File: src/rtl/pwm_cfg_ctrl.sv
// Duty/enable configuration controller for the triangle PWM: SPI and UART command decode,
// arbitration, shadowed duty commit at period boundary, and UART ACK/NAK generation.
module pwm_cfg_ctrl #(
  parameter int unsigned DUTY_MAX    = 10000,
  parameter int unsigned DUTY_RST    = 5000,
  parameter int unsigned TIMEOUT_CYC = 17300,
  parameter logic [7:0]  ACK_BYTE    = 8'h06,
  parameter logic [7:0]  NAK_BYTE    = 8'h15
) (
  input  logic        clk,
  input  logic        rst_n,
  input  logic [15:0] spi_word,
  input  logic        spi_valid,
  input  logic [7:0]  uart_byte,
  input  logic        uart_valid,
  input  logic        period_end,
  input  logic        txd_busy,
  output logic [15:0] pwm_duty,
  output logic        pwm_enable,
  output logic        txd_en,
  output logic [7:0]  txd_data,
  output logic        cfg_err
);

  localparam int unsigned DW = 16;
  localparam int unsigned BW = 8;
  localparam int unsigned TW = 15;

  typedef enum logic [1:0] {S_IDLE, S_DUTY_HI, S_DUTY_LO, S_ENA} state_t;

  state_t          state_q, state_d;
  logic [BW-1:0]   hi_q;
  logic [TW-1:0]   tmo_q;
  logic [DW-1:0]   shadow_q;
  logic            shadow_valid_q;
  logic            pend_duty_q, pend_ena_q;
  logic [DW-1:0]   pend_val_q;
  logic            ack_full_q;
  logic [BW-1:0]   ack_byte_q;

  logic            timeout_c;
  logic [DW-1:0]   uart_duty_c;
  logic            u_duty_req_c, u_ena_req_c, u_ack_req_c, u_err_c;
  logic [BW-1:0]   u_ack_byte_c;
  logic            spi_ctrl_c, spi_duty_c, spi_bad_c, spi_req_c, u_defer_c;
  logic            duty_wr_c, ena_wr_c, ena_val_c;
  logic [DW-1:0]   duty_val_c;

  assign timeout_c   = (state_q != S_IDLE) && (tmo_q == TW'(TIMEOUT_CYC)) && !uart_valid;
  assign uart_duty_c = {hi_q, uart_byte};

  // UART frame state register
  always_ff @(posedge clk or negedge rst_n) begin
    if (!rst_n) state_q <= S_IDLE;
    else        state_q <= state_d;
  end

  // UART frame next state
  always_comb begin
    state_d = state_q;
    if (timeout_c) begin
      state_d = S_IDLE;
    end else if (uart_valid) begin
      case (state_q)
        S_IDLE: begin
          if (uart_byte == 8'hA5)      state_d = S_DUTY_HI;
          else if (uart_byte == 8'h5A) state_d = S_ENA;
        end
        S_DUTY_HI: state_d = S_DUTY_LO;
        default:   state_d = S_IDLE;
      endcase
    end
  end

  // UART frame decode outputs
  always_comb begin
    u_duty_req_c = 1'b0;
    u_ena_req_c  = 1'b0;
    u_ack_req_c  = 1'b0;
    u_ack_byte_c = ACK_BYTE;
    u_err_c      = 1'b0;
    if (timeout_c) begin
      u_ack_req_c  = 1'b1;
      u_ack_byte_c = NAK_BYTE;
      u_err_c      = 1'b1;
    end else if (uart_valid) begin
      case (state_q)
        S_DUTY_LO: begin
          u_ack_req_c = 1'b1;
          if (uart_duty_c <= DW'(DUTY_MAX)) begin
            u_duty_req_c = 1'b1;
          end else begin
            u_ack_byte_c = NAK_BYTE;
            u_err_c      = 1'b1;
          end
        end
        S_ENA: begin
          u_ena_req_c = 1'b1;
          u_ack_req_c = 1'b1;
        end
        default: ;
      endcase
    end
  end

  assign spi_ctrl_c = spi_valid && spi_word[15];
  assign spi_duty_c = spi_valid && !spi_word[15] && ({1'b0, spi_word[14:0]} <= DW'(DUTY_MAX));
  assign spi_bad_c  = spi_valid && !spi_word[15] && !spi_duty_c;
  assign spi_req_c  = spi_ctrl_c || spi_duty_c;
  assign u_defer_c  = (u_duty_req_c || u_ena_req_c) && spi_req_c;

  // Write resolution in arrival order: deferred UART, then SPI, then undeferred UART
  always_comb begin
    duty_wr_c  = 1'b0;
    duty_val_c = shadow_q;
    ena_wr_c   = 1'b0;
    ena_val_c  = pwm_enable;
    if (pend_duty_q) begin
      duty_wr_c  = 1'b1;
      duty_val_c = pend_val_q;
    end
    if (pend_ena_q) begin
      ena_wr_c  = 1'b1;
      ena_val_c = pend_val_q[0];
    end
    if (spi_duty_c) begin
      duty_wr_c  = 1'b1;
      duty_val_c = {1'b0, spi_word[14:0]};
    end
    if (spi_ctrl_c) begin
      ena_wr_c  = 1'b1;
      ena_val_c = spi_word[0];
    end
    if (u_duty_req_c && !u_defer_c) begin
      duty_wr_c  = 1'b1;
      duty_val_c = uart_duty_c;
    end
    if (u_ena_req_c && !u_defer_c) begin
      ena_wr_c  = 1'b1;
      ena_val_c = uart_byte[0];
    end
  end

  always_ff @(posedge clk or negedge rst_n) begin
    if (!rst_n) begin
      hi_q           <= '0;
      tmo_q          <= '0;
      shadow_q       <= '0;
      shadow_valid_q <= 1'b0;
      pend_duty_q    <= 1'b0;
      pend_ena_q     <= 1'b0;
      pend_val_q     <= '0;
      ack_full_q     <= 1'b0;
      ack_byte_q     <= '0;
      pwm_duty       <= DW'(DUTY_RST);
      pwm_enable     <= 1'b0;
      txd_en         <= 1'b0;
      txd_data       <= '0;
      cfg_err        <= 1'b0;
    end else begin
      if (state_q == S_DUTY_HI && uart_valid) hi_q <= uart_byte;

      // Idle-gap counter, saturating at the timeout value
      if (uart_valid || state_q == S_IDLE) tmo_q <= '0;
      else if (tmo_q != TW'(TIMEOUT_CYC))  tmo_q <= tmo_q + TW'(1);

      pend_duty_q <= u_defer_c && u_duty_req_c;
      pend_ena_q  <= u_defer_c && u_ena_req_c;
      if (u_defer_c) pend_val_q <= u_duty_req_c ? uart_duty_c : DW'(uart_byte[0]);

      // Commit samples the shadow before this edge; a same-cycle write waits for the next boundary
      if (period_end && shadow_valid_q) pwm_duty <= shadow_q;
      if (duty_wr_c) begin
        shadow_q       <= duty_val_c;
        shadow_valid_q <= 1'b1;
      end else if (period_end) begin
        shadow_valid_q <= 1'b0;
      end

      if (ena_wr_c) pwm_enable <= ena_val_c;
      if (spi_bad_c || u_err_c) cfg_err <= 1'b1;

      txd_en <= 1'b0;
      if (ack_full_q && !txd_busy && !txd_en) begin
        txd_en     <= 1'b1;
        txd_data   <= ack_byte_q;
        ack_full_q <= 1'b0;
      end
      if (u_ack_req_c) begin
        ack_full_q <= 1'b1;
        ack_byte_q <= u_ack_byte_c;
      end
    end
  end

endmodule
File: config.mk
export PLATFORM = ihp-sg13g2
export DESIGN_NAME = pwm_cfg_ctrl
export DESIGN_NICKNAME = d
export VERILOG_FILES = /design/src/rtl/pwm_cfg_ctrl.sv
export SDC_FILE = /design/constraint.sdc
export NUM_CORES = 1
export LEC_CHECK = 0
export BUFFER_PORTS_ARGS = -buffer_cell sg13g2_buf_4
export CAP_MARGIN = 20
export CORE_ASPECT_RATIO = 0.75
export CORE_MARGIN = 22
export CORE_UTILIZATION = 50
export DETAILED_ROUTE_END_ITERATION = 6
export PLACE_DENSITY = 0.73
export SYNTH_ARGS = -nofsm -noshare
export SYNTH_HDL_FRONTEND = slang
export SYNTH_SLANG_ARGS = --single-unit
File: constraint.sdc
create_clock -name clk -period 2 [get_ports clk]
set_clock_uncertainty 0.15 [all_clocks]
set_input_delay 0.2 -clock clk [delete_from_list [all_inputs] [get_ports clk]]
set_output_delay 0.2 -clock clk [all_outputs]
set_load 0.005 [all_outputs]
# == Word-level counts from Yosys, hierarchy flattened ==
# Index checks and enable logic that the tools add are counted.
# word_totals
inputBits,30
elab_cells,106
romBits,0
latch_bits,0
memories,0
reg_bits,96
out_inout_bits,27
ram_bits,0
# classes
div_mod_pow,0
bitwise,0
shift,0
multipliers,0
n_mux,43
n_addsub,1
n_lt_le_gt_ge,2
n_eq_ne,8
n_reduce_logical,37
# ops
op,n
$mux W16,4
$mux W15,2
$mux W1,28
$mux W5,4
$le A16 B14 Y1 const B,1
$add A15 B1 Y15 const B,1
$eq A15 B15 Y1 const B,1
$le A15 B14 Y1 const B,1
$logic_and A1 B1 Y1,15
$ne A15 B15 Y1 const B,1
$reduce_bool A2 Y1,5
$eq A8 B7 Y1 const B,1
$eq A8 B8 Y1 const B,1
$mux W2,4
$logic_not A1 Y1,6
$reduce_and A2 Y1,3
$reduce_bool A3 Y1,2
$eq A2 B2 Y1 const B,2
$logic_or A1 B1 Y1,4
$ne A4 B4 Y1 const B,1
$pmux W2 S2,1
$eq A2 B1 Y1 const B,1
$logic_not A2 Y1,1
$reduce_or A2 Y1,1

# == Logic depth before layout (Yosys ltp) ==
# depth
ltp_word,11
depth_mapped,8
mapped_depth_nobuf,6

# == Worst setup path before layout ==
# OpenSTA, ideal clock, no wires.
# synth_path
path_kind,reg2reg
from,register hi_q[4]
to,register shadow_q[10]
path_stages_with_launch,7
required_ns,1.728
slack_ns,0.344
path_buffers,1
setup_time_ns,0.122
period_less_slack_ns,1.656
arrival_ns,1.384
path_cell_list,dfrbpq_1 -> or4_1 -> nor4_2 -> a221oi_1 -> nor4_2 -> buf_8 -> mux2_1
# synth_via
elab_chain_cells,11
elab_cells_between_ends,13
cone_classes,order compare: 1; mux: 6; reduce/logical: 6
# synth_lines
element,line,text
from (decl),32,logic [BW-1:0] hi_q;
from (signal assigned),161,if (state_q == S_DUTY_HI && uart_valid) hi_q <= uart_byte;
$le A16 B14 Y1 *,90,if (uart_duty_c <= DW'(DUTY_MAX)) begin
$mux W1 *,90,
$mux W1 *,87,case (state_q)
$mux W1 *,86,end else if (uart_valid) begin
$mux W1 *,82,if (timeout_c) begin
$logic_or A1 B1 Y1,110,assign u_defer_c = (u_duty_req_c || u_ena_req_c) && spi_req_c;
$logic_and A1 B1 Y1,110,
$logic_not A1 Y1,134,if (u_duty_req_c && !u_defer_c) begin
$logic_and A1 B1 Y1 *,134,
$reduce_bool A3 Y1 (no source line) / $mux W1 (equally long branches),--,
$reduce_and A2 Y1 (no source line),--,
to (signal assigned),174,shadow_q <= duty_val_c;
to (decl),34,logic [DW-1:0] shadow_q;
# Every way passes the cells marked *; elsewhere a longest branch is shown, timed or not.
# A chain may end at the register's enable or synchronous reset.

# == Worst setup path after layout ==
# layout_path
from,register hi_q[4]
to,register shadow_q[7]
# Same word-level chain as after synthesis.

==> impl_metrics.yaml <==
run_status:
  outcome: "finished with violations"
  violations: "fanout limit"
timing:
  min_period_ps: 1931
  fin_crit_sh_pct: 96.55
  holdWs_ps: 18.58
  tightest_slew_ps: 425.7
  drv_fanout: 1
  drv_slew: 0
  hold_violations: 0
  setup_viol: 0
  fmax_mhz: 517.9
  max-slew-margin-rel_pct: 83.02
logic_synthesis:
  ys_ff_latch: 80
  synth_comb_area_leader: "simple AND/OR/NAND/NOR gates"
  syn_area_um2: 6904
  synth_compound_area_share_pct: 10.80
  synthXorXnorAreaFrac_pct: 2.943
  yosysTopAreaCell: "dfrbpq_1"
  synth_top_cell_area_share_pct: 56.77
  synth_cell_type_count: 29
  yosysSeqAreaShare_pct: 56.77
  muxShareOfSynthArea_pct: 5.966
  synth_area_leaders: "dfrbpq_1, o21ai_1, nand2_1, mux2_1, nor2_1"
  synth_area_per_cell_um2: 17.79
  ys_warn_count: 1
  syn_inst: 388
  synth-simple-area-share_pct: 18.32
power_and_ir_drop:
  power_density_nw_per_um2: 617.8
  p_switching_mw: 1.092
  p_leak_nw: 363.5
  switching_share_pct: 20.95
  p_clk_share_pct: 19.0
  combPwrFrac_pct: 21.0
  peakVddDrop_mv: 7.320
  p_int_mw: 4.122
  pwr-share-seq_pct: 60.0
setup_path:
  arrival_ps: 1990
  cp-start-kind: "register"
  cp.required_ps: 2060
  crit_type: "register to register"
  r2r_cells: 7
  critPathCaptureType: "register"
  crit_fanout: 8
worst_hold_path:
  min_path_type: "primary input to register"
  whs_path_depth: 4
placed_design:
  portBuffers: 50
  hpwl_um: 10500
  dp.cells: 457
  place.gp.congestion: 0.4939
drt:
  vias: 2947
  drt_wl_total_um: 13140
  vias_per_cell: 5.990
  drt-metal2-wl_um: 6328
  dr_wl_metal3_um: 6475
  dr.pass1.iters: 4
  metal4RoutedLength_um: 330
  ant_nets: 0
  drt-initial-drc-count: 138
  drcViolationCount: 0
  wire_per_inst_um: 26.70
grt:
  grt_first_pass_wirelength_um: 20250
  grt_pass1_vias: 3123
  grt_max_degree: 17
  gr-total-overflow: 0
  grtUsageTotal_pct: 6.952
  antenna_found_initial: 0
die:
  core_um2: 13300
  start_util_pct: 51.90
  die-height_um: 145.8
  ios: 57
  rows: 26
  die_w_um: 179.7
  num_tap_cells: 0
  die_area_um2: 26190
finish:
  final_cell_mix: "dfrbpq_1, buf_4, nand2_1, o21ai_1, nor2_1"
  n_fill_cell: 648
  syn2layout_area_growth_pct: 22.26
  final_common_cell: "dfrbpq_1"
  finalNonFillerCells: 492
  diodes: 0
  fin_util_pct: 63.45
  drive_above_1_share_pct: 16.26
  fin_nets: 524
clocking:
  cts.htree.levels: 4
  clock-sinks: 80
  cts_tree: "built"
  clockRootBuffer: "buf_4"
  cts_made_buffers: 17
  clock_latency_ps: 330
  clk_path_buf_depth: 2
  path_clk_slew_ps: 30
run:
  maxCapViolCount: 0
logic make-up (layout without fill, tap and decap cells):
group / count (synthesis) / in the layout
AO/OA/AOI/OAI: 72 / 72
XOR/XNOR: 14 / 14
buffers and inverters: 54 / 153
flip-flops: 80 / 80
multiplexers: 22 / 22
other: 1 / 6
AND/OR/NAND/NOR: 145 / 145
synth_stat cells:
cell	number
dfrbpq_1	80
nand2_1	43
o21ai_1	36
nor2_1	35
inv_1	31
buf_1	22
a21oi_1	17
mux2_1	15
a221oi_1	13
nand2b_1	12
nand3_1	9
nor2b_1	9
nor3_1	8
xnor2_1	8
mux2_2	7
a21o_1	6
xor2_1	6
nand4_1	5
nor4_1	5
and2_1	4
or3_1	3
or4_1	3
and3_1	2
nand3b_1	2
nor4_2	2
or2_1	2
and4_1	1
buf_8	1
tielo	1
layout make-up:
cell class | instances | area, µm² | share of cell area, %
inverters | 31 | 168.7 | 1.999
tie cells | 6 | 43.55 | 0.5159
flip-flops and latches | 80 | 3919 | 46.43
multi-input cells | 253 | 2625 | 31.10
repair buffers | 105 | 1292 | 15.31
clock buffers | 17 | 391.9 | 4.643
stage by stage:
stage          instance area, µm²  setup TNS [ps]  power [mW]  setup slack [ps]
6_report                     8441               0       5.215             69.09
3_5_place_dp                 7755               0       4.206             138.5
4_1_cts                      8375               0       5.231             7.822
5_1_grt                      8441          -4.423       5.441            -4.423
2_1_floorplan                6940               0       3.721             344.4
3_3_place_gp                 7755               0       4.178             285.4
power groups by stage:
stage | combinational [mW] | clock (mW) | sequential, mW
2_1_floorplan | 0.656 | 0 | 3.06
3_3_place_gp | 1.04 | 0 | 3.14
3_5_place_dp | 1.06 | 0 | 3.15
4_1_cts | 1.09 | 1.01 | 3.13
5_1_grt | 1.21 | 1.06 | 3.16
6_report | 1.10 | 0.992 | 3.13
sequential cells by signal (all words and copies together) (netlist names):
name,count
ack_full_q,1
cfg_err,1
tmo_q,15
hi_q,8
pend_ena_q,1
pwm_enable,1
pend_duty_q,1
shadow_valid_q,1
shadow_q,14
txd_data,3
pwm_duty,14
txd_en,1
pend_val_q,14
state_q,2
ack_byte_q,3
repair_timing:
item	in CTS	in global routing
endpoints found under the setup margin	0	1
hold endpoints to repair	32	3
resized for setup	0	3
setup buffers	0	1
hold buffers	14	3
worst max-delay path, stage by stage (launching register included):
cell	delay [ps]
dfrbpq_1	210
or4_1	240
nor4_2	100
a221oi_1	160
nor4_2	200
buf_4	200
mux2_1	170
dlygate4sd3_1	390
per-layer routing:
| metal | vias to the layer above | share of wire (%) | GRT usage, % |
|---|---|---|---|
| Metal2 | 1314 | 48 | 15.58 |
| Metal3 | 51 | 49 | 12.48 |
| Metal4 | 0 | 2.5 | 0 |
| Metal1 | 1582 | - | - |
| Metal5 | - | 0 | 0 |
path summary, 6_finish.rpt:
kind / start / to / slack, ps
hold / removal: spi_word[3] / shadow_q[3]$_DFFE_PN0P_ / 20
setup / recovery: hi_q[4]$_DFFE_PN0P_ / shadow_q[7]$_DFFE_PN0P_ / 70
setup reg to reg: hi_q[4]$_DFFE_PN0P_ / shadow_q[7]$_DFFE_PN0P_ / 70
max in group asynchronous: rst_n / hi_q[0]$_DFFE_PN0P_ / 1200
min in group asynchronous: rst_n / txd_data[1]$_DFFE_PN0P_ / 80
hold reg to reg: shadow_q[8]$_DFFE_PN0P_ / pwm_duty[8]$_DFFE_PN1P_ / 120
Power figures use the tool's default switching activity.
